This design was run with a modified .lib file in place of the original IHP SG13G2 PDK's. Gate delays, capacitances and power were changed (see the excerpt below), so these are not the results of the original IHP SG13G2. The PDK's .lef, .gds and wire RC files are unchanged.

==> src/rtl/dsp_sequencer.sv <==
// dsp_sequencer
// Per-sample instruction sequencer for one dsp_core. A sample_tick starts a
// frame: the stored program is streamed, one word per clock, from a
// double-banked synchronous program RAM to the core's instruction input.
// The sequencer then waits for the core pipeline to drain and pulses
// frame_done. Ticks that arrive while a frame is in flight are dropped and
// flagged as overrun. Host bank swaps are deferred to frame boundaries.
//
// Ports:
//   clk, reset_n      clock, asynchronous active-low reset
//   sample_tick       one-cycle frame start pulse
//   prog_len          instruction count, latched at frame start
//   prog_rd_addr      program RAM read address (registered)
//   prog_bank         program RAM bank select (address MSB, registered)
//   prog_rd_data      program RAM read data, valid one cycle after address
//   instruction       word to dsp_core, NOP (all zeros) when not issuing
//   busy              high while a frame is fetching or draining
//   frame_done        one-cycle pulse when the last writeback completes
//   overrun           sticky dropped-tick flag, cleared by overrun_clr
//   swap_req          request a bank toggle
//   swap_ack          one-cycle pulse when the toggle takes effect
module dsp_sequencer #(
  parameter int INSTR_WIDTH     = 26,
  parameter int PROG_ADDR_WIDTH = 10,
  parameter int PIPE_DEPTH      = 4
) (
  input  logic                       clk,
  input  logic                       reset_n,
  input  logic                       sample_tick,
  input  logic [PROG_ADDR_WIDTH:0]   prog_len,
  output logic [PROG_ADDR_WIDTH-1:0] prog_rd_addr,
  output logic                       prog_bank,
  input  logic [INSTR_WIDTH-1:0]     prog_rd_data,
  output logic [INSTR_WIDTH-1:0]     instruction,
  output logic                       busy,
  output logic                       frame_done,
  output logic                       overrun,
  input  logic                       overrun_clr,
  input  logic                       swap_req,
  output logic                       swap_ack
);

  // The drain counter must be able to hold PIPE_DEPTH itself.
  localparam int CNT_W = $clog2(PIPE_DEPTH + 2);

  localparam logic [PROG_ADDR_WIDTH:0]   LEN_ZERO   = {(PROG_ADDR_WIDTH + 1){1'b0}};
  localparam logic [PROG_ADDR_WIDTH:0]   LEN_ONE    = {{PROG_ADDR_WIDTH{1'b0}}, 1'b1};
  localparam logic [PROG_ADDR_WIDTH-1:0] PC_ZERO    = {PROG_ADDR_WIDTH{1'b0}};
  localparam logic [PROG_ADDR_WIDTH-1:0] PC_ONE     = {{(PROG_ADDR_WIDTH - 1){1'b0}}, 1'b1};
  localparam logic [CNT_W-1:0]           CNT_ZERO   = {CNT_W{1'b0}};
  localparam logic [CNT_W-1:0]           CNT_ONE    = {{(CNT_W - 1){1'b0}}, 1'b1};
  localparam logic [CNT_W-1:0]           DRAIN_LAST = CNT_W'(PIPE_DEPTH);
  localparam logic [INSTR_WIDTH-1:0]     NOP        = {INSTR_WIDTH{1'b0}};

  typedef enum logic [1:0] {
    ST_IDLE  = 2'd0,
    ST_RUN   = 2'd1,
    ST_DRAIN = 2'd2
  } state_t;

  state_t                     state_r;
  logic [PROG_ADDR_WIDTH-1:0] pc_r;
  logic [PROG_ADDR_WIDTH:0]   len_r;
  logic [CNT_W-1:0]           drain_cnt_r;
  logic                       issue_valid_r;
  logic                       busy_r;
  logic                       frame_done_r;
  logic                       overrun_r;
  logic                       swap_pending_r;
  logic                       swap_ack_r;
  logic                       bank_r;

  logic                       start_s;
  logic                       swap_service_s;
  logic                       last_s;
  logic                       drain_end_s;

  // Frame start, swap service and end-of-phase decodes
  always_comb begin
    // The frame_done cycle of a real frame is IDLE but still busy, so a
    // tick there is an overrun rather than a new frame.
    start_s        = (state_r == ST_IDLE) && !busy_r && sample_tick;
    // A request in the same IDLE cycle is served at once, so a tick plus
    // swap starts the new frame on the new bank.
    swap_service_s = (state_r == ST_IDLE) && (swap_pending_r || swap_req);
    last_s         = ({1'b0, pc_r} == (len_r - LEN_ONE));
    drain_end_s    = (drain_cnt_r == DRAIN_LAST);
  end

  // Frame sequencing: fetch, drain and completion
  always_ff @(posedge clk or negedge reset_n) begin
    if (!reset_n) begin
      state_r       <= ST_IDLE;
      pc_r          <= PC_ZERO;
      len_r         <= LEN_ZERO;
      drain_cnt_r   <= CNT_ZERO;
      issue_valid_r <= 1'b0;
      busy_r        <= 1'b0;
      frame_done_r  <= 1'b0;
    end else begin
      frame_done_r  <= 1'b0;
      issue_valid_r <= 1'b0;
      case (state_r)
        ST_IDLE: begin
          pc_r        <= PC_ZERO;
          drain_cnt_r <= CNT_ZERO;
          busy_r      <= 1'b0;
          if (start_s) begin
            len_r <= prog_len;
            if (prog_len == LEN_ZERO) begin
              // Empty program: complete immediately without going busy.
              frame_done_r <= 1'b1;
            end else begin
              state_r <= ST_RUN;
              busy_r  <= 1'b1;
            end
          end else begin
            len_r <= len_r;
          end
        end
        ST_RUN: begin
          // Delayed by one cycle to line up with the RAM read latency.
          issue_valid_r <= 1'b1;
          if (last_s) begin
            state_r     <= ST_DRAIN;
            drain_cnt_r <= CNT_ZERO;
          end else begin
            pc_r <= pc_r + PC_ONE;
          end
        end
        ST_DRAIN: begin
          if (drain_end_s) begin
            state_r      <= ST_IDLE;
            frame_done_r <= 1'b1;
            pc_r         <= PC_ZERO;
          end else begin
            drain_cnt_r <= drain_cnt_r + CNT_ONE;
          end
        end
        default: begin
          state_r     <= ST_IDLE;
          pc_r        <= PC_ZERO;
          drain_cnt_r <= CNT_ZERO;
          busy_r      <= 1'b0;
        end
      endcase
    end
  end

  // Sticky overrun flag and frame-boundary bank swapping
  always_ff @(posedge clk or negedge reset_n) begin
    if (!reset_n) begin
      overrun_r      <= 1'b0;
      swap_pending_r <= 1'b0;
      swap_ack_r     <= 1'b0;
      bank_r         <= 1'b0;
    end else begin
      // Set has priority over clear.
      if (sample_tick && busy_r) begin
        overrun_r <= 1'b1;
      end else if (overrun_clr) begin
        overrun_r <= 1'b0;
      end else begin
        overrun_r <= overrun_r;
      end

      swap_ack_r <= swap_service_s;
      if (swap_service_s) begin
        bank_r <= ~bank_r;
        // A fresh request landing on the service of an older one re-arms.
        swap_pending_r <= swap_pending_r & swap_req;
      end else begin
        swap_pending_r <= swap_pending_r | swap_req;
      end
    end
  end

  assign prog_rd_addr = pc_r;
  assign prog_bank    = bank_r;
  assign instruction  = issue_valid_r ? prog_rd_data : NOP;
  assign busy         = busy_r;
  assign frame_done   = frame_done_r;
  assign overrun      = overrun_r;
  assign swap_ack     = swap_ack_r;

endmodule

==> config.mk <==
export PLATFORM = ihp-sg13g2
export DESIGN_NAME = dsp_sequencer
export DESIGN_NICKNAME = d
export VERILOG_FILES = /design/src/rtl/dsp_sequencer.sv
export SDC_FILE = /design/constraint.sdc
export NUM_CORES = 1
export LEC_CHECK = 0
export BUFFER_PORTS_ARGS = -buffer_cell sg13g2_buf_2
export CAP_MARGIN = 20
export CELL_PAD_IN_SITES_DETAIL_PLACEMENT = 0
export CELL_PAD_IN_SITES_GLOBAL_PLACEMENT = 2
export CORE_MARGIN = 24
export CORE_UTILIZATION = 33
export DETAILED_ROUTE_END_ITERATION = 8
export HOLD_SLACK_MARGIN = 0.08
export LIB_FILES = /design/modified/sg13g2_stdcell_typ_1p20V_25C.lib
export PLACE_DENSITY_LB_ADDON = 0.08
export SYNTH_ARGS = -nofsm -noshare
export SYNTH_HDL_FRONTEND = slang
export SYNTH_SLANG_ARGS = --single-unit
==> constraint.sdc <==
create_clock -name clk -period 5.2 [get_ports clk]
set_input_delay 1.04 -clock clk [delete_from_list [all_inputs] [get_ports clk]]
set_output_delay 1.04 -clock clk [all_outputs]
set_load 0.01 [all_outputs]
==> ihp-sg13g2_excerpts/config.mk <==
# Some lines of ihp-sg13g2/config.mk
# A value set with ?= is a default, which the design's own settings replace.
export DONT_USE_CELLS += \
sg13g2_lgcp_1 \
sg13g2_sighold \
sg13g2_slgcp_1 \
sg13g2_dfrbp_2
export IO_PLACER_V ?= Metal2
export IO_PLACER_H ?= Metal3
export MIN_ROUTING_LAYER    ?= Metal2
export MAX_ROUTING_LAYER    ?= Metal5
==> ihp-sg13g2_excerpts/tech.lef <==
# Some lines of ihp-sg13g2/lef/sg13g2_tech.lef
LAYER Metal1
  TYPE ROUTING ;
  DIRECTION HORIZONTAL ;
  PITCH 0.42 ;
  WIDTH 0.16 ;
END Metal1
LAYER Metal2
  TYPE ROUTING ;
  DIRECTION VERTICAL ;
  PITCH 0.48 ;
  WIDTH 0.20 ;
END Metal2
LAYER Metal3
  TYPE ROUTING ;
  DIRECTION HORIZONTAL ;
  PITCH 0.42 ;
  WIDTH 0.20 ;
END Metal3
LAYER Metal4
  TYPE ROUTING ;
  DIRECTION VERTICAL ;
  PITCH 0.48 ;
  WIDTH 0.20 ;
END Metal4
LAYER Metal5
  TYPE ROUTING ;
  DIRECTION HORIZONTAL ;
  PITCH 0.42 ;
  WIDTH 0.20 ;
END Metal5
# Some lines of ihp-sg13g2/lef/sg13g2_stdcell.lef
SITE CoreSite
  CLASS CORE ;
  SIZE 0.48 BY 3.78 ;
END CoreSite
==> ihp-sg13g2_excerpts/setRC.tcl <==
# Some lines of ihp-sg13g2/setRC.tcl
# kohm/um and pF/um, for estimates until the routed wires are extracted.
set_layer_rc -layer Metal2 -resistance 2.53519E-03 -capacitance 1.69121E-04
set_layer_rc -layer Metal3 -resistance 1.54329E-03 -capacitance 1.82832E-04
set_layer_rc -layer Metal4 -resistance 6.31424E-04 -capacitance 1.66454E-04
set_layer_rc -layer Metal5 -resistance 6.84051E-04 -capacitance 8.57431E-05
set_wire_rc -signal -resistance 2.07259E-03 -capacitance 1.73072E-04
set_wire_rc -clock -resistance 2.48603E-03 -capacitance 1.44812E-04
==> ihp-sg13g2_excerpts/modified/cells.lib <==
/* modified .lib (not the original values) */
/* Excerpt of the modified library that the flow read. It holds, for a selection of cell families,
   the type with the most total area after synthesis of run 1. Some cells of the worst setup path
   after layout of run 1 are included. Some of that path's arcs have their delay table, with only
   the index points near the path's slews and loads. Where several tables fit an arc's edges, the
   slowest sets its delay; tables that set no delay on this path are left out. Further tables are
   examples, with their first few index points only. Everything else is left out. */
/* /design/modified/sg13g2_stdcell_typ_1p20V_25C.lib (modified) */
library (sg13g2_stdcell_typ_1p20V_25C) {
  delay_model : table_lookup;
  capacitive_load_unit (1,pf);
  leakage_power_unit : "1pW";
  time_unit : "1ns";
  voltage_unit : "1V";
  nom_voltage : 1.2;
  power_lut_template (POWER_7x7ds1) {
    variable_1 : input_transition_time;
    variable_2 : total_output_net_capacitance;
  }
  lu_table_template (TIMING_DELAY_7x7ds1) {
    variable_1 : input_net_transition;
    variable_2 : total_output_net_capacitance;
  }
  power_lut_template (passive_POWER_7x1ds1) {
    variable_1 : input_transition_time;
  }
  cell (sg13g2_a221oi_1) {
    area : 14.5152;
    pin (Y) {
      direction : "output";
      function : "!((A1*A2)+(B1*B2)+C1)";
      max_capacitance : 0.3;
      timing () {
        related_pin : "C1";
        timing_sense : negative_unate;
        timing_type : combinational;
        when : "(A1 * !A2 * !B1 * !B2)";
        cell_fall (TIMING_DELAY_7x7ds1) {
          index_1 ("0.174, 0.3294");
          index_2 ("0.001, 0.0234");
          values ( \
            "0.109823, 0.272231", \
            "0.1404, 0.363274" \
          );
        }
      }
    }
    pin (A1) {
      direction : "input";
      capacitance : 0.00329287;
    }
    pin (A2) {
      direction : "input";
      capacitance : 0.00333274;
    }
    pin (B1) {
      direction : "input";
      capacitance : 0.00324623;
    }
    pin (B2) {
      direction : "input";
      capacitance : 0.00335285;
    }
    pin (C1) {
      direction : "input";
      capacitance : 0.00317005;
    }
  }
  cell (sg13g2_a22oi_1) {
    area : 10.8486;
    cell_leakage_power : 79.153;
    pin (Y) {
      direction : "output";
      function : "!((A1*A2)+(B1*B2))";
      max_capacitance : 0.3;
    }
    pin (A1) {
      direction : "input";
      capacitance : 0.00344501;
    }
    pin (A2) {
      direction : "input";
      capacitance : 0.00343622;
    }
    pin (B1) {
      direction : "input";
      capacitance : 0.00337204;
    }
    pin (B2) {
      direction : "input";
      capacitance : 0.00334708;
    }
  }
  cell (sg13g2_and2_1) {
    area : 9.072;
    cell_leakage_power : 105.96;
    pin (X) {
      direction : "output";
      function : "(A*B)";
      max_capacitance : 0.3;
      timing () {
        related_pin : "A";
        timing_sense : positive_unate;
        timing_type : combinational;
        cell_rise (TIMING_DELAY_7x7ds1) {
          index_1 ("0.0186, 0.0966");
          index_2 ("0.001, 0.0234");
          values ( \
            "0.0934795, 0.190466", \
            "0.138867, 0.237225" \
          );
        }
      }
      internal_power () {
        related_pin : "B";
        rise_power (POWER_7x7ds1) {
          index_1 ("0.0186, 0.0966, 0.174");
          index_2 ("0.001, 0.0234, 0.039");
          values ( \
            "0.0100123, 0.010528, 0.010531", \
            "0.00969643, 0.0101581, 0.0102815", \
            "0.00963889, 0.0100237, 0.0100682" \
          );
        }
      }
    }
    pin (A) {
      direction : "input";
      capacitance : 0.00272054;
    }
    pin (B) {
      direction : "input";
      capacitance : 0.00271365;
    }
  }
  cell (sg13g2_buf_1) {
    area : 7.2576;
    pin (X) {
      direction : "output";
      function : "A";
      max_capacitance : 0.3;
      timing () {
        related_pin : "A";
        timing_sense : positive_unate;
        timing_type : combinational;
        cell_rise (TIMING_DELAY_7x7ds1) {
          index_1 ("0.0186, 0.0966, 0.174, 0.3294");
          index_2 ("0.001, 0.0234, 0.039");
          values ( \
            "0.0780304, 0.181045, 0.249459", \
            "0.13027, 0.234288, 0.302814", \
            "0.162947, 0.268123, 0.336519", \
            "0.208666, 0.318245, 0.386512" \
          );
        }
      }
    }
    pin (A) {
      direction : "input";
      capacitance : 0.00269343;
    }
  }
  cell (sg13g2_buf_4) {
    area : 14.5152;
    cell_leakage_power : 209.159;
    pin (X) {
      direction : "output";
      function : "A";
      max_capacitance : 1.2;
    }
    pin (A) {
      direction : "input";
      capacitance : 0.00440556;
    }
  }
  cell (sg13g2_dfrbpq_1) {
    area : 48.9888;
    cell_leakage_power : 403.308;
    pin (Q) {
      direction : "output";
      function : "IQ";
      max_capacitance : 0.3;
      timing () {
        related_pin : "CLK";
        timing_sense : non_unate;
        timing_type : rising_edge;
        cell_fall (TIMING_DELAY_7x7ds1) {
          index_1 ("0.0186, 0.0966");
          index_2 ("0.039, 0.0648, 0.108");
          values ( \
            "0.329037, 0.40616, 0.535212", \
            "0.380164, 0.457246, 0.586094" \
          );
        }
      }
    }
    pin (CLK) {
      direction : "input";
      capacitance : 0.00301895;
      internal_power () {
        rise_power (passive_POWER_7x1ds1) {
          index_1 ("0.0186, 0.0966, 0.174");
          values ( \
            "0.0108259, 0.0104473, 0.0104732" \
          );
        }
      }
    }
    pin (D) {
      direction : "input";
      capacitance : 0.00154739;
    }
    pin (RESET_B) {
      direction : "input";
      capacitance : 0.00554446;
    }
    ff (IQ,IQN) {
      clear : "RESET_B'";
      clocked_on : "CLK";
      next_state : "D";
    }
  }
  cell (sg13g2_inv_1) {
    area : 5.4432;
    cell_leakage_power : 27.0914;
    pin (Y) {
      direction : "output";
      function : "!(A)";
      max_capacitance : 0.3;
      timing () {
        related_pin : "A";
        timing_sense : negative_unate;
        timing_type : combinational;
        cell_rise (TIMING_DELAY_7x7ds1) {
          index_1 ("0.0186, 0.0966");
          index_2 ("0.001, 0.0234");
          values ( \
            "0.0220042, 0.0908397", \
            "0.0426217, 0.136296" \
          );
        }
      }
    }
    pin (A) {
      direction : "input";
      capacitance : 0.00309685;
    }
  }
  cell (sg13g2_mux2_1) {
    area : 18.144;
    cell_leakage_power : 150.267;
    pin (X) {
      direction : "output";
      function : "(!S*A0)+(S*A1)";
      max_capacitance : 0.3;
      timing () {
        related_pin : "A0";
        timing_sense : positive_unate;
        timing_type : combinational;
        cell_rise (TIMING_DELAY_7x7ds1) {
          index_1 ("0.0186, 0.0966");
          index_2 ("0.001, 0.0234, 0.039");
          values ( \
            "0.104979, 0.198819, 0.257803", \
            "0.152169, 0.246451, 0.305563" \
          );
        }
      }
      internal_power () {
        related_pin : "S";
        rise_power (POWER_7x7ds1) {
          index_1 ("0.0186, 0.0966, 0.174");
          index_2 ("0.001, 0.0234");
          values ( \
            "0.0131613, 0.0137132", \
            "0.0130289, 0.0135528", \
            "0.0129836, 0.0134049" \
          );
        }
      }
    }
    pin (A0) {
      direction : "input";
      capacitance : 0.00417083;
    }
    pin (A1) {
      direction : "input";
      capacitance : 0.00432692;
    }
    pin (S) {
      direction : "input";
      capacitance : 0.00757546;
    }
  }
  cell (sg13g2_nand2_1) {
    area : 7.2576;
    cell_leakage_power : 43.0602;
    pin (Y) {
      direction : "output";
      function : "!(A*B)";
      max_capacitance : 0.3;
    }
    pin (A) {
      direction : "input";
      capacitance : 0.00386715;
    }
    pin (B) {
      direction : "input";
      capacitance : 0.00399068;
    }
  }
  cell (sg13g2_nand3b_1) {
    area : 12.7008;
    pin (Y) {
      direction : "output";
      function : "!(!A_N*B*C)";
      max_capacitance : 0.3;
      timing () {
        related_pin : "B";
        timing_sense : negative_unate;
        timing_type : combinational;
        cell_fall (TIMING_DELAY_7x7ds1) {
          index_1 ("0.0966, 0.174, 0.3294");
          index_2 ("0.001, 0.0234");
          values ( \
            "0.138558, 0.386356", \
            "0.167607, 0.439538", \
            "0.207401, 0.531331" \
          );
        }
      }
    }
    pin (A_N) {
      direction : "input";
      capacitance : 0.00297823;
    }
    pin (B) {
      direction : "input";
      capacitance : 0.00398394;
    }
    pin (C) {
      direction : "input";
      capacitance : 0.00400639;
    }
  }
  cell (sg13g2_nor3_1) {
    area : 9.072;
    cell_leakage_power : 55.1488;
    pin (Y) {
      direction : "output";
      function : "!(A+B+C)";
      max_capacitance : 0.3;
    }
    pin (A) {
      direction : "input";
      capacitance : 0.0040046;
    }
    pin (B) {
      direction : "input";
      capacitance : 0.00401961;
    }
    pin (C) {
      direction : "input";
      capacitance : 0.00385535;
    }
  }
  cell (sg13g2_nor4_2) {
    area : 21.7728;
    pin (Y) {
      direction : "output";
      function : "!(A+B+C+D)";
      max_capacitance : 0.6;
      timing () {
        related_pin : "A";
        timing_sense : negative_unate;
        timing_type : combinational;
        cell_rise (TIMING_DELAY_7x7ds1) {
          index_1 ("0.174, 0.3294");
          index_2 ("0.001, 0.0468");
          values ( \
            "0.236104, 0.664747", \
            "0.270943, 0.7176" \
          );
        }
      }
    }
    pin (A) {
      direction : "input";
      capacitance : 0.00765931;
    }
    pin (B) {
      direction : "input";
      capacitance : 0.00760382;
    }
    pin (C) {
      direction : "input";
      capacitance : 0.00754384;
    }
    pin (D) {
      direction : "input";
      capacitance : 0.00736018;
    }
  }
  cell (sg13g2_o21ai_1) {
    area : 9.072;
    cell_leakage_power : 54.4552;
    pin (Y) {
      direction : "output";
      function : "!((A1+A2)*B1)";
      max_capacitance : 0.3;
      timing () {
        related_pin : "A1";
        timing_sense : negative_unate;
        timing_type : combinational;
        cell_rise (TIMING_DELAY_7x7ds1) {
          index_1 ("0.0186, 0.0966, 0.174");
          index_2 ("0.001, 0.0234, 0.039");
          values ( \
            "0.0688467, 0.230336, 0.340914", \
            "0.0982087, 0.263713, 0.374582", \
            "0.117301, 0.292278, 0.403553" \
          );
        }
      }
    }
    pin (A1) {
      direction : "input";
      capacitance : 0.00333783;
    }
    pin (A2) {
      direction : "input";
      capacitance : 0.00330719;
    }
    pin (B1) {
      direction : "input";
      capacitance : 0.00317753;
    }
  }
  cell (sg13g2_or4_1) {
    area : 14.5152;
    cell_leakage_power : 57.0901;
    pin (X) {
      direction : "output";
      function : "(A+B+C+D)";
      max_capacitance : 0.3;
      timing () {
        related_pin : "C";
        timing_sense : positive_unate;
        timing_type : combinational;
        cell_rise (TIMING_DELAY_7x7ds1) {
          index_1 ("0.174, 0.3294");
          index_2 ("0.001, 0.0234");
          values ( \
            "0.149585, 0.229631", \
            "0.193308, 0.276727" \
          );
        }
      }
    }
    pin (A) {
      direction : "input";
      capacitance : 0.00261373;
    }
    pin (B) {
      direction : "input";
      capacitance : 0.00252212;
    }
    pin (C) {
      direction : "input";
      capacitance : 0.00248903;
    }
    pin (D) {
      direction : "input";
      capacitance : 0.00240611;
    }
  }
  cell (sg13g2_xnor2_1) {
    area : 14.5152;
    cell_leakage_power : 93.4882;
    pin (Y) {
      direction : "output";
      function : "!(A^B)";
      max_capacitance : 0.3;
      timing () {
        related_pin : "A";
        timing_sense : non_unate;
        timing_type : combinational;
        cell_rise (TIMING_DELAY_7x7ds1) {
          index_1 ("0.0186, 0.0966, 0.174");
          index_2 ("0.001, 0.0234, 0.039");
          values ( \
            "0.0897536, 0.307585, 0.455973", \
            "0.135197, 0.360662, 0.50965", \
            "0.163428, 0.406506, 0.556781" \
          );
        }
      }
    }
    pin (A) {
      direction : "input";
      capacitance : 0.00567801;
    }
    pin (B) {
      direction : "input";
      capacitance : 0.00513919;
    }
  }
}
Results with the modified .lib:
### Yosys cells after proc, flatten, opt, wreduce, memory -nomap -nowiden

Index checks and enable logic that the tools add are counted.

| word-level totals | value |
|---|---|
| register bits after elaboration | 33 |
| output and inout bits | 41 |
| word-level logic and storage cells | 64 |

| cells by class | value |
|---|---|
| $add $sub $neg | 3 |
| equal/unequal tests | 10 |
| muxes and demuxes | 23 |
| bitwise logic cells | 3 |
| reductions and logical operators | 14 |

Operators with widths:

| cell | count |
|---|---|
| two-way mux 26 bit | 1 |
| two-way mux 10 bit | 2 |
| case mux 10 bit (2 select lines) | 1 |
| != test 2 bit, second input constant | 6 |
| == test 10 x 11 -> 1 bit | 1 |
| logical NOT 11 bit | 1 |
| subtractor 11 x 1 -> 11 bit, second input constant | 1 |
| adder 10 x 1 -> 10 bit, second input constant | 1 |
| two-way mux 1 bit | 9 |
| two-way mux 2 bit | 4 |
| two-way mux 3 bit | 2 |
| case mux 2 bit (3 select lines) | 1 |
| case mux 3 bit (2 select lines) | 1 |
| AND reduction 2 bit | 3 |
| logical AND 1 bit | 4 |
| case mux 1 bit (2 select lines) | 2 |
| AND reduction 4 bit | 1 |
| adder 3 x 1 -> 3 bit, second input constant | 1 |
| == test 3 bit, second input constant | 1 |
| == test 2 x 1 -> 1 bit, second input constant | 1 |
| == test 2 bit, second input constant | 1 |
| logical NOT 2 bit | 1 |
| nonzero test 2 bit | 1 |
| OR reduction 2 bit | 1 |
| other kinds (5) | 5 |

### Depth between registers and ports, before layout

Gate-level depths: netlist of run 1.

| depth | value |
|---|---|
| word-level depth | 5 |
| gate-level depth with buffers | 10 |

### Worst setup path before layout of run 1

OpenSTA, ideal clock, no wires.

| timing path | value |
|---|---|
| kind | register -> register |
| start | register len_r[4] |
| end | register pc_r[5] (netlist: prog_rd_addr[5]) |
| library setup time | 0.170 ns |
| arrival time | 2.253 ns |
| required time | 5.030 ns |
| setup slack | 2.777 ns |
| stages on the path, launching flop included | 9 |
| path buffers | 1 |
| clock period less this slack | 2.423 ns |
| path through | dfrbpq_1 -> nor4_2 -> nand3b_1 -> a221oi_1 -> or4_1 -> buf_4 -> nand4_1 -> a21o_1 -> a21o_1 |

| between the ends | value |
|---|---|
| longest elaborated chain between the ends | 4 |

RTL lines:

| what | line | source |
|---|---|---|
| start: declaration | 63 | `logic [PROG_ADDR_WIDTH:0] len_r;` |
| start signal: assignment | 109 | `len_r <= prog_len;` |
| start signal: assignment | 118 | `len_r <= len_r;` |
| subtractor 11 x 1 -> 11 bit | 86 | `last_s = ({1'b0, pc_r} == (len_r - LEN_ONE));` |
| == test 10 x 11 -> 1 bit | 86 |  |
| != test 2 bit (no line) | -- |  |
| AND reduction 2 bit (no line) | -- |  |
| end signal: assignment | 128 | `pc_r <= pc_r + PC_ONE;` |
| end: declaration | 62 | `logic [PROG_ADDR_WIDTH-1:0] pc_r;` |

No other way between the ends.
A chain may end at the register's enable or synchronous reset.

### Final worst setup path of run 1

| timing path | value |
|---|---|
| start | register len_r[1] |
| end | register pc_r[7] (netlist: prog_rd_addr[7]) |

Same word-level chain as after synthesis.

### Cells and area after synthesis of run 1, for the excerpt's cell types

Cells by type:

| cell | count | area (um^2) |
|---|---|---|
| dfrbpq_1 | 33 | 1616.6 |
| and2_1 | 33 | 299.4 |
| mux2_1 | 12 | 217.7 |
| o21ai_1 | 16 | 145.2 |
| nand2_1 | 16 | 116.1 |
| xnor2_1 | 8 | 116.1 |
| a22oi_1 | 7 | 75.9 |
| nor3_1 | 8 | 72.6 |
| or4_1 | 5 | 72.6 |
| inv_1 | 12 | 65.3 |
| nand3b_1 | 4 | 50.8 |
| buf_4 | 3 | 43.5 |
| nor4_2 | 2 | 43.5 |
| buf_1 | 3 | 21.8 |
| a221oi_1 | 1 | 14.5 |
| types not in the excerpt (15) | 50 | 506.2 |
| total | 213 | 3477.9 |

### Slew, load and delay along the final worst setup path of run 1

Extracted parasitics: loads include the wires, and delays are computed at the effective capacitance, not at the whole load.

| start of the path | value |
|---|---|
| kind | register -> register |
| launch clock arrival | 0.4055 ns |

Arcs:

| cell | arc | edge in and out | wire delay to the input (ns) | input transition (ns) | output load (pF) | arc delay (ns) | output arrival (ns) |
|---|---|---|---|---|---|---|---|
| dfrbpq_1 | CLK to Q | rise to fall | 0.0000 | 0.0692 | 0.0415 | 0.3693 | 0.7747 |
| nor4_2 | A to Y | fall to rise | 0.0003 | 0.1780 | 0.0109 | 0.3294 | 1.1044 |
| nand3b_1 | B to Y | rise to fall | 0.0002 | 0.2476 | 0.0128 | 0.3420 | 1.4465 |
| nor4_1 | D to Y | fall to rise | 0.0001 | 0.2637 | 0.0048 | 0.2790 | 1.7256 |
| a221oi_1 | C1 to Y | rise to fall | 0.0000 | 0.2669 | 0.0043 | 0.1571 | 1.8827 |
| or4_1 | B to X | fall to fall | 0.0000 | 0.1631 | 0.0379 | 0.4071 | 2.2898 |
| nand3_1 | B to Y | fall to rise | 0.0004 | 0.1703 | 0.0130 | 0.2123 | 2.5025 |
| buf_1 | A to X | rise to rise | 0.0001 | 0.1598 | 0.0345 | 0.3103 | 2.8130 |
| or4_1 | C to X | rise to rise | 0.0008 | 0.2303 | 0.0048 | 0.1793 | 2.9930 |
| nand3_1 | B to Y | rise to fall | 0.0000 | 0.0451 | 0.0062 | 0.1608 | 3.1538 |

| at the end point | value |
|---|---|
| arrival time | 3.1539 ns |
| required time | 5.4145 ns |
| setup slack | 2.2606 ns |

Results with the modified .lib:
==> flow_summary_export.csv, run 1 <==
group,metric,value,unit
yosys,synth_cells,213,
placement,io_buffers,82,
yosys,synth_area_leader_cell,"dfrbpq_1",
timing,worst_slack,2260,ps
finish,fin_nets,354,
finish,antenna_cells,0,
power_and_ir_drop,p_leak,0.167,µW
finish,fin_area,4440,µm²
timing,setup_viol,0,
placement,dpl.hpwl,7150,µm
yosys,synth_cell_types,30,
yosys,synth_nets,255,
timing,maxSlewViolCount,0,
clock_tree,cts_buffer_depth,2,
clock_tree,cts_resized,0,
yosys,synth_area_per_cell,16.3,µm²
timing,rsz0062_at_grt,"false",
timing,max_freq,0.340,GHz
critical_path,worstSetupPathType,"flop to flop",
routing,first_pass_iters,4,
global_route,grt_pass1_wl,13100,µm
floorplan,taps,0,
critical_path,cp_data_arrival_time,3150,ps
clock_tree,cts_tree,"built",
routing,drcViolationCount,0,
timing,fin_skew,5.22,ps
global_route,gr-total-overflow,0,
power_and_ir_drop,max-vdd-ir-drop,0.000713,V
placement,place_ws,2330,ps
clock_tree,numCtsBuffers,9,
floorplan,num_rows,26,
finish,drive_gt1_share,32.2,%
finish,n_fill_cell,628,
yosys,synth-seq-cells,33,
global_route,antenna_found_initial,0,
yosys,synth.cell_area,3480,µm²
yosys,yosysTopAreaCellShare,46.5,%
clock_tree,holdBufCountCts,0,
yosys,yosysSeqAreaShare,46.5,%
clock_tree,clk_pin_slew,70,ps
flow_run,cap_viol_max_count,0,
timing,tns,0,ps
floorplan,start_util,34.6,%
floorplan,die_h,151,µm
yosys,yosysWarnings,1,
clock_tree,worstSkewPairLatency,410,ps
timing,drv_fanout,0,
timing,whs,425,ps
power_and_ir_drop,power.density,116,nW/µm²
yosys,synthFlopType,"dfrbpq_1",
timing,relSlewSlack,69.0,%
critical_path,cp-start-kind,"flop",
status,status,"complete, no violations",
floorplan,dieArea,22700,µm²
placement,gp_congestion,0.581,
routing,detail_route.wl_per_cell,27.7,µm
routing,ant_nets,0,
routing,finalWirelength,8780,µm
routing,drtIter0Drc,77,
timing,min_period,2940,ps
critical_path,cp_data_required_time,5410,ps
routing,avgViaCountPerCell,5.72,
floorplan,die_width,151,µm
clock_tree,cts_sinks,33,
critical_path,cp-end-kind,"flop",
global_route,grt_max_degree,9,
finish,area_growth,27.5,%
global_route,grt_pass1_vias,1859,
clock_tree,cts.htree.levels,3,
routing,vias,1814,
floorplan,core,10000,µm²
global_route,grtUsageTotal,5.39,%
placement,placed_cell_area,4240,µm²
timing,hold_violations,0,
floorplan,ios,83,
worst_hold_path,hp-class,"flop to flop",
yosys,synthTopCellsByArea,"dfrbpq_1 (46%), and2_1 (8.6%), mux2_1 (6.3%)",
timing,tightest_slew,778,ps
critical_path,path_max_fanout,8,
timing,fin_crit_sh,56.5,%
clock_tree,cts_setup_buffers,0,
clock_tree,clockRootBuffer,"buf_4",
cell type report:
| class | instances | area [µm²] | area share, % |
|---|---|---|---|
| Multi-Input combinational cell | 161 | 1720 | 38.8 |
| Clock buffer | 16 | 194 | 4.38 |
| Inverter | 12 | 65.3 | 1.47 |
| Sequential cell | 33 | 1620 | 36.4 |
| Timing Repair Buffer | 95 | 838 | 18.9 |
synth_stat cells (all sizes together) (2+ instances only):
cell and count:
nand2 16, dfrbpq 33, nand3b 4, nor3 8
buf 7, nand2b 3, nand4 2, and2 33
xnor2 8, nor2b 7, a21o 3, mux2 13
or4 5, o21ai 16, nor2 7, nand3 8
nor4 6, a21oi 7, a22oi 7, xor2 4
inv 12
placed cells by master (no fill, tap or decap), types with 2 or more instances in the layout:
cell,count
a21oi_1,7
o21ai_1,16
dfrbpq_1,33
nor3_1,8
a22oi_1,7
xnor2_1,8
buf_4,9
or4_1,5
nand2b_1,3
nand3_1,8
nor4_1,4
mux2_1,12
buf_1,13
nand4_1,2
nand2_1,16
nor4_2,2
nand3b_1,4
xor2_1,4
buf_2,89
a21o_1,3
nor2_1,7
inv_1,12
and2_1,33
nor2b_1,6
critical path, cell delays in order (launching register included):
cell,delay [ps]
dfrbpq_1,370
nor4_2,330
nand3b_1,340
nor4_1,280
a221oi_1,160
or4_1,410
nand3_1,210
buf_1,310
or4_1,180
nand3_1,160
final timing paths:
| kind | from | to | slack, ps | cells after the start |
|---|---|---|---|---|
| max | len_r[1] | prog_rd_addr[7] | 2260 | 9 |
| min reg2reg | prog_bank | prog_bank | 420 | 1 |
| max in group asynchronous | reset_n | prog_bank | 3590 | 2 |
| min in group asynchronous | reset_n | len_r[2] | 1020 | 1 |
| max reg2reg | len_r[1] | prog_rd_addr[7] | 2260 | 9 |
| min | prog_bank | prog_bank | 420 | 1 |
state kept, by name (all words and copies together) (netlist names):
name / count
overrun: 1
state_r: 2
frame_done: 1
prog_rd_addr: 10
issue_valid_r: 1
busy: 1
len_r: 11
prog_bank: 1
swap_pending_r: 1
drain_cnt_r: 3
swap_ack: 1
where the power goes:
part / internal (µW) / switching, µW / total, µW
Sequential: 326 / 0.174 / 326
Clock: 84.9 / 73.2 / 158
Combinational: 17.6 / 15.2 / 32.7
metal layers:
| layer | global-route usage [%] | vias to the layer above | routed length (µm) |
|---|---|---|---|
| Metal2 | 12.3 | 836 | 4370 |
| Metal4 | 0.124 | 0 | 55 |
| Metal5 | 0 | - | 0 |
| Metal3 | 9.44 | 12 | 4360 |
| Metal1 | - | 966 | - |
stage by stage:
step,util (%),std cells,power (µW)
2_1_floorplan,-,213,342
3_3_place_gp,42.2,301,366
3_5_place_dp,42.2,301,365
4_1_cts,44.1,317,520
5_1_grt,44.1,317,536
6_report,44.1,317,517
cells by family (layout without fill, tap and decap cells):
kind of cell | count (synthesis) | after routing | synth area share, %
buf+inv | 19 | 123 | 4.02
mux | 13 | 13 | 6.83
xor+xnor | 12 | 12 | 5.01
flops | 33 | 33 | 46.5
simple gates | 102 | 102 | 28.0
compound gates | 34 | 34 | 9.70
(Power assumes the default switching activity.)
==> inputs of run 2 (changes only) <==
--- a/config.mk
+++ b/config.mk
@@ -10,7 +10,7 @@
 export CELL_PAD_IN_SITES_DETAIL_PLACEMENT = 0
 export CELL_PAD_IN_SITES_GLOBAL_PLACEMENT = 2
 export CORE_MARGIN = 24
-export CORE_UTILIZATION = 33
+export CORE_UTILIZATION = 28
 export DETAILED_ROUTE_END_ITERATION = 8
 export HOLD_SLACK_MARGIN = 0.08
 export LIB_FILES = /design/modified/sg13g2_stdcell_typ_1p20V_25C.lib
==> constraint.sdc (replaced) <==
create_clock -name clk -period 2.6 [get_ports clk]
set_input_delay 0.52 -clock clk [delete_from_list [all_inputs] [get_ports clk]]
set_output_delay 0.52 -clock clk [all_outputs]
set_load 0.01 [all_outputs]
Results with the modified .lib:
==> run 2 against run 1 <==
  * Critical path depth is 1 lower
  * Final cell count is 5.7% higher
  * Non-clock buffer count increased by 18
  * Flip-flop and latch count stayed put
  * Wire length rose by 3.2%
  * Combinational power is 99% higher
  * Fmax rose by 16%
  * Largest power group unchanged
==> flow_summary_export.csv, run 2 (same netlist as run 1, synthesis figures left out) <==
group,metric,value,unit
status,status,"complete, no violations",
critical_path,r2r_start,"len_r[1]",
clock_tree,cts.htree.levels,3,
critical_path,cp_data_required_time,2820,ps
routing,wl_metal2,4540,µm
timing,min_period,2530,ps
finish,antenna_cells,0,
power_and_ir_drop,p_leak,0.208,µW
finish,fin_nets,372,
critical_path,cpPeakStageDelay,370,ps
global_route,grt_pass1_vias,2012,
finish,n_fill_cell,768,
flow_run,cap_viol_max_count,0,
timing,maxSlewViolCount,0,
routing,finalWirelength,9070,µm
finish,seqCellArea,1620,µm²
critical_path,cp_data_arrival_time,2750,ps
critical_path,path_cells,"nor4_2 -> nand3b_1 -> a221oi_1 -> or4_1 -> nand3_1 -> buf_2 -> or3_1 -> a22oi_1",
global_route,antenna_found_initial,0,
clock_tree,cts_tree,"built",
routing,first_pass_iters,4,
floorplan,taps,0,
finish,final_core_util,39.0,%
routing,vias,1850,
floorplan,dieArea,25400,µm²
clock_tree,worstSkewPairLatency,410,ps
timing,fin_skew,6.99,ps
clock_tree,cts_sinks,33,
placement,dpl.hpwl,7490,µm
floorplan,ios,83,
worst_hold_path,holdCritStartpoint,"prog_len[1]",
finish,area_growth,32.0,%
finish,final_common_cell,"buf_2",
routing,top_layer_used,"Metal4",
finish,fin_cells,335,
floorplan,die_h,159,µm
critical_path,worstSetupStartpoint,"len_r[1]",
timing,max_freq,0.395,GHz
timing,relSlewSlack,82.8,%
power_and_ir_drop,power.density,224,nW/µm²
timing,hold_violations,0,
critical_path,cp-start-kind,"flop",
routing,ant_nets,0,
finish,largest_reg_flops,11,
clock_tree,holdBufCountCts,0,
timing,drv_fanout,0,
global_route,grtUsageTotal,5.04,%
routing,dr_wl_metal4,9,µm
routing,drcViolationCount,0,
floorplan,core,11800,µm²
floorplan,start_util,29.5,%
critical_path,cp.depth,8,
floorplan,die_width,159,µm
routing,dr_wl_metal3,4510,µm
critical_path,cp-end-kind,"flop",
timing,setup_viol,0,
clock_tree,cts_buffer_depth,2,
global_route,grt_max_degree,9,
global_route,gr-total-overflow,0,
clock_tree,numCtsBuffers,9,
timing,tightest_slew,432,ps
timing,fin_crit_sh,97.3,%
routing,detail_route.wl_per_cell,27.1,µm
placement,placed_cells,317,
critical_path,worstSetupPathType,"flop to flop",
timing,rsz0062_at_grt,"true",
placement,gp_congestion,0.612,
routing,avgViaCountPerCell,5.52,
global_route,grt_pass1_wl,14000,µm
routing,drtIter0Drc,94,
timing,whs,403,ps
timing,tns,0,ps
clock_tree,clockRootBuffer,"buf_4",
placement,io_buffers,82,
finish,top_register,"len_r",
critical_path,critical_path_buf_inv_count,1,
finish,final_cell_mix,"buf_2 (93), and2_1 (32), dfrbpq_1 (30), buf_1 (27)",
critical_path,crit_family,"simple AND/OR/NAND/NOR gates",
power_and_ir_drop,max-vdd-ir-drop,0.00168,V
critical_path,crit_slowest_cell,"a221oi_1",
critical_path,rr_worst_depth,8,
clock_tree,clk_pin_slew,70,ps
floorplan,num_rows,28,
finish,drive_gt1_share,33.1,%
critical_path,path_max_fanout,8,
worst_hold_path,whs_path_depth,2,
finish,multi_input_area,1730,µm²
worst_hold_path,hp-class,"input pin to flop",
-- run 2: report_power, final --
part           total [µW]  switching (µW)  internal [µW]
combinational        65.2            30.1           35.1
sequential            652           0.310            652
clock                 313             143            170
total                1030             174            856
-- run 2: stage by stage --
stage	instance area [µm²]	setup WS (ps)	total power [µW]
after floorplan	3480	177	683
after global placement	4370	-12.0	732
after detailed placement	4370	-29.5	731
after CTS	4590	6.34	1040
after global routing	4590	-265	1080
final	4590	69.1	1030
-- run 2: what timing repair did --
action	CTS	global route
setup endpoints to repair	6	13
gates resized for setup	4	1
pin swaps	7	10
setup buffers	2	0
-- run 2: worst paths after layout --
path	slack (ps)	end
worst max-delay path	70	prog_rd_addr[8]
worst min-delay path	400	len_r[1]
worst max register to register	70	prog_rd_addr[8]
worst min register to register	430	prog_bank
max in group asynchronous	1590	swap_pending_r
min in group asynchronous	420	drain_cnt_r[1]
-- run 2: final cells by class --
| class | instances | area share, % |
|---|---|---|
| clock buffer | 16 | 4.23 |
| sequential | 33 | 35.3 |
| timing repair buffer | 113 | 21.3 |
| multi-input combinational | 161 | 37.8 |
| inverter | 12 | 1.42 |
-- run 2: per-layer routing --
| metal | vias up | global-route usage [%] |
|---|---|---|
| Metal1 | 1002 | - |
| Metal2 | 842 | 11.7 |
| Metal3 | 6 | 8.74 |
| Metal4 | 0 | 0 |
| Metal5 | - | 0 |
-- run 2: worst reg2reg max path: stages, from the launching register on --
cell,delay [ps]
dfrbpq_2,290
nor4_2,300
nand3b_1,350
a221oi_1,370
or4_1,210
nand3_1,210
buf_2,270
or3_1,190
a22oi_1,140
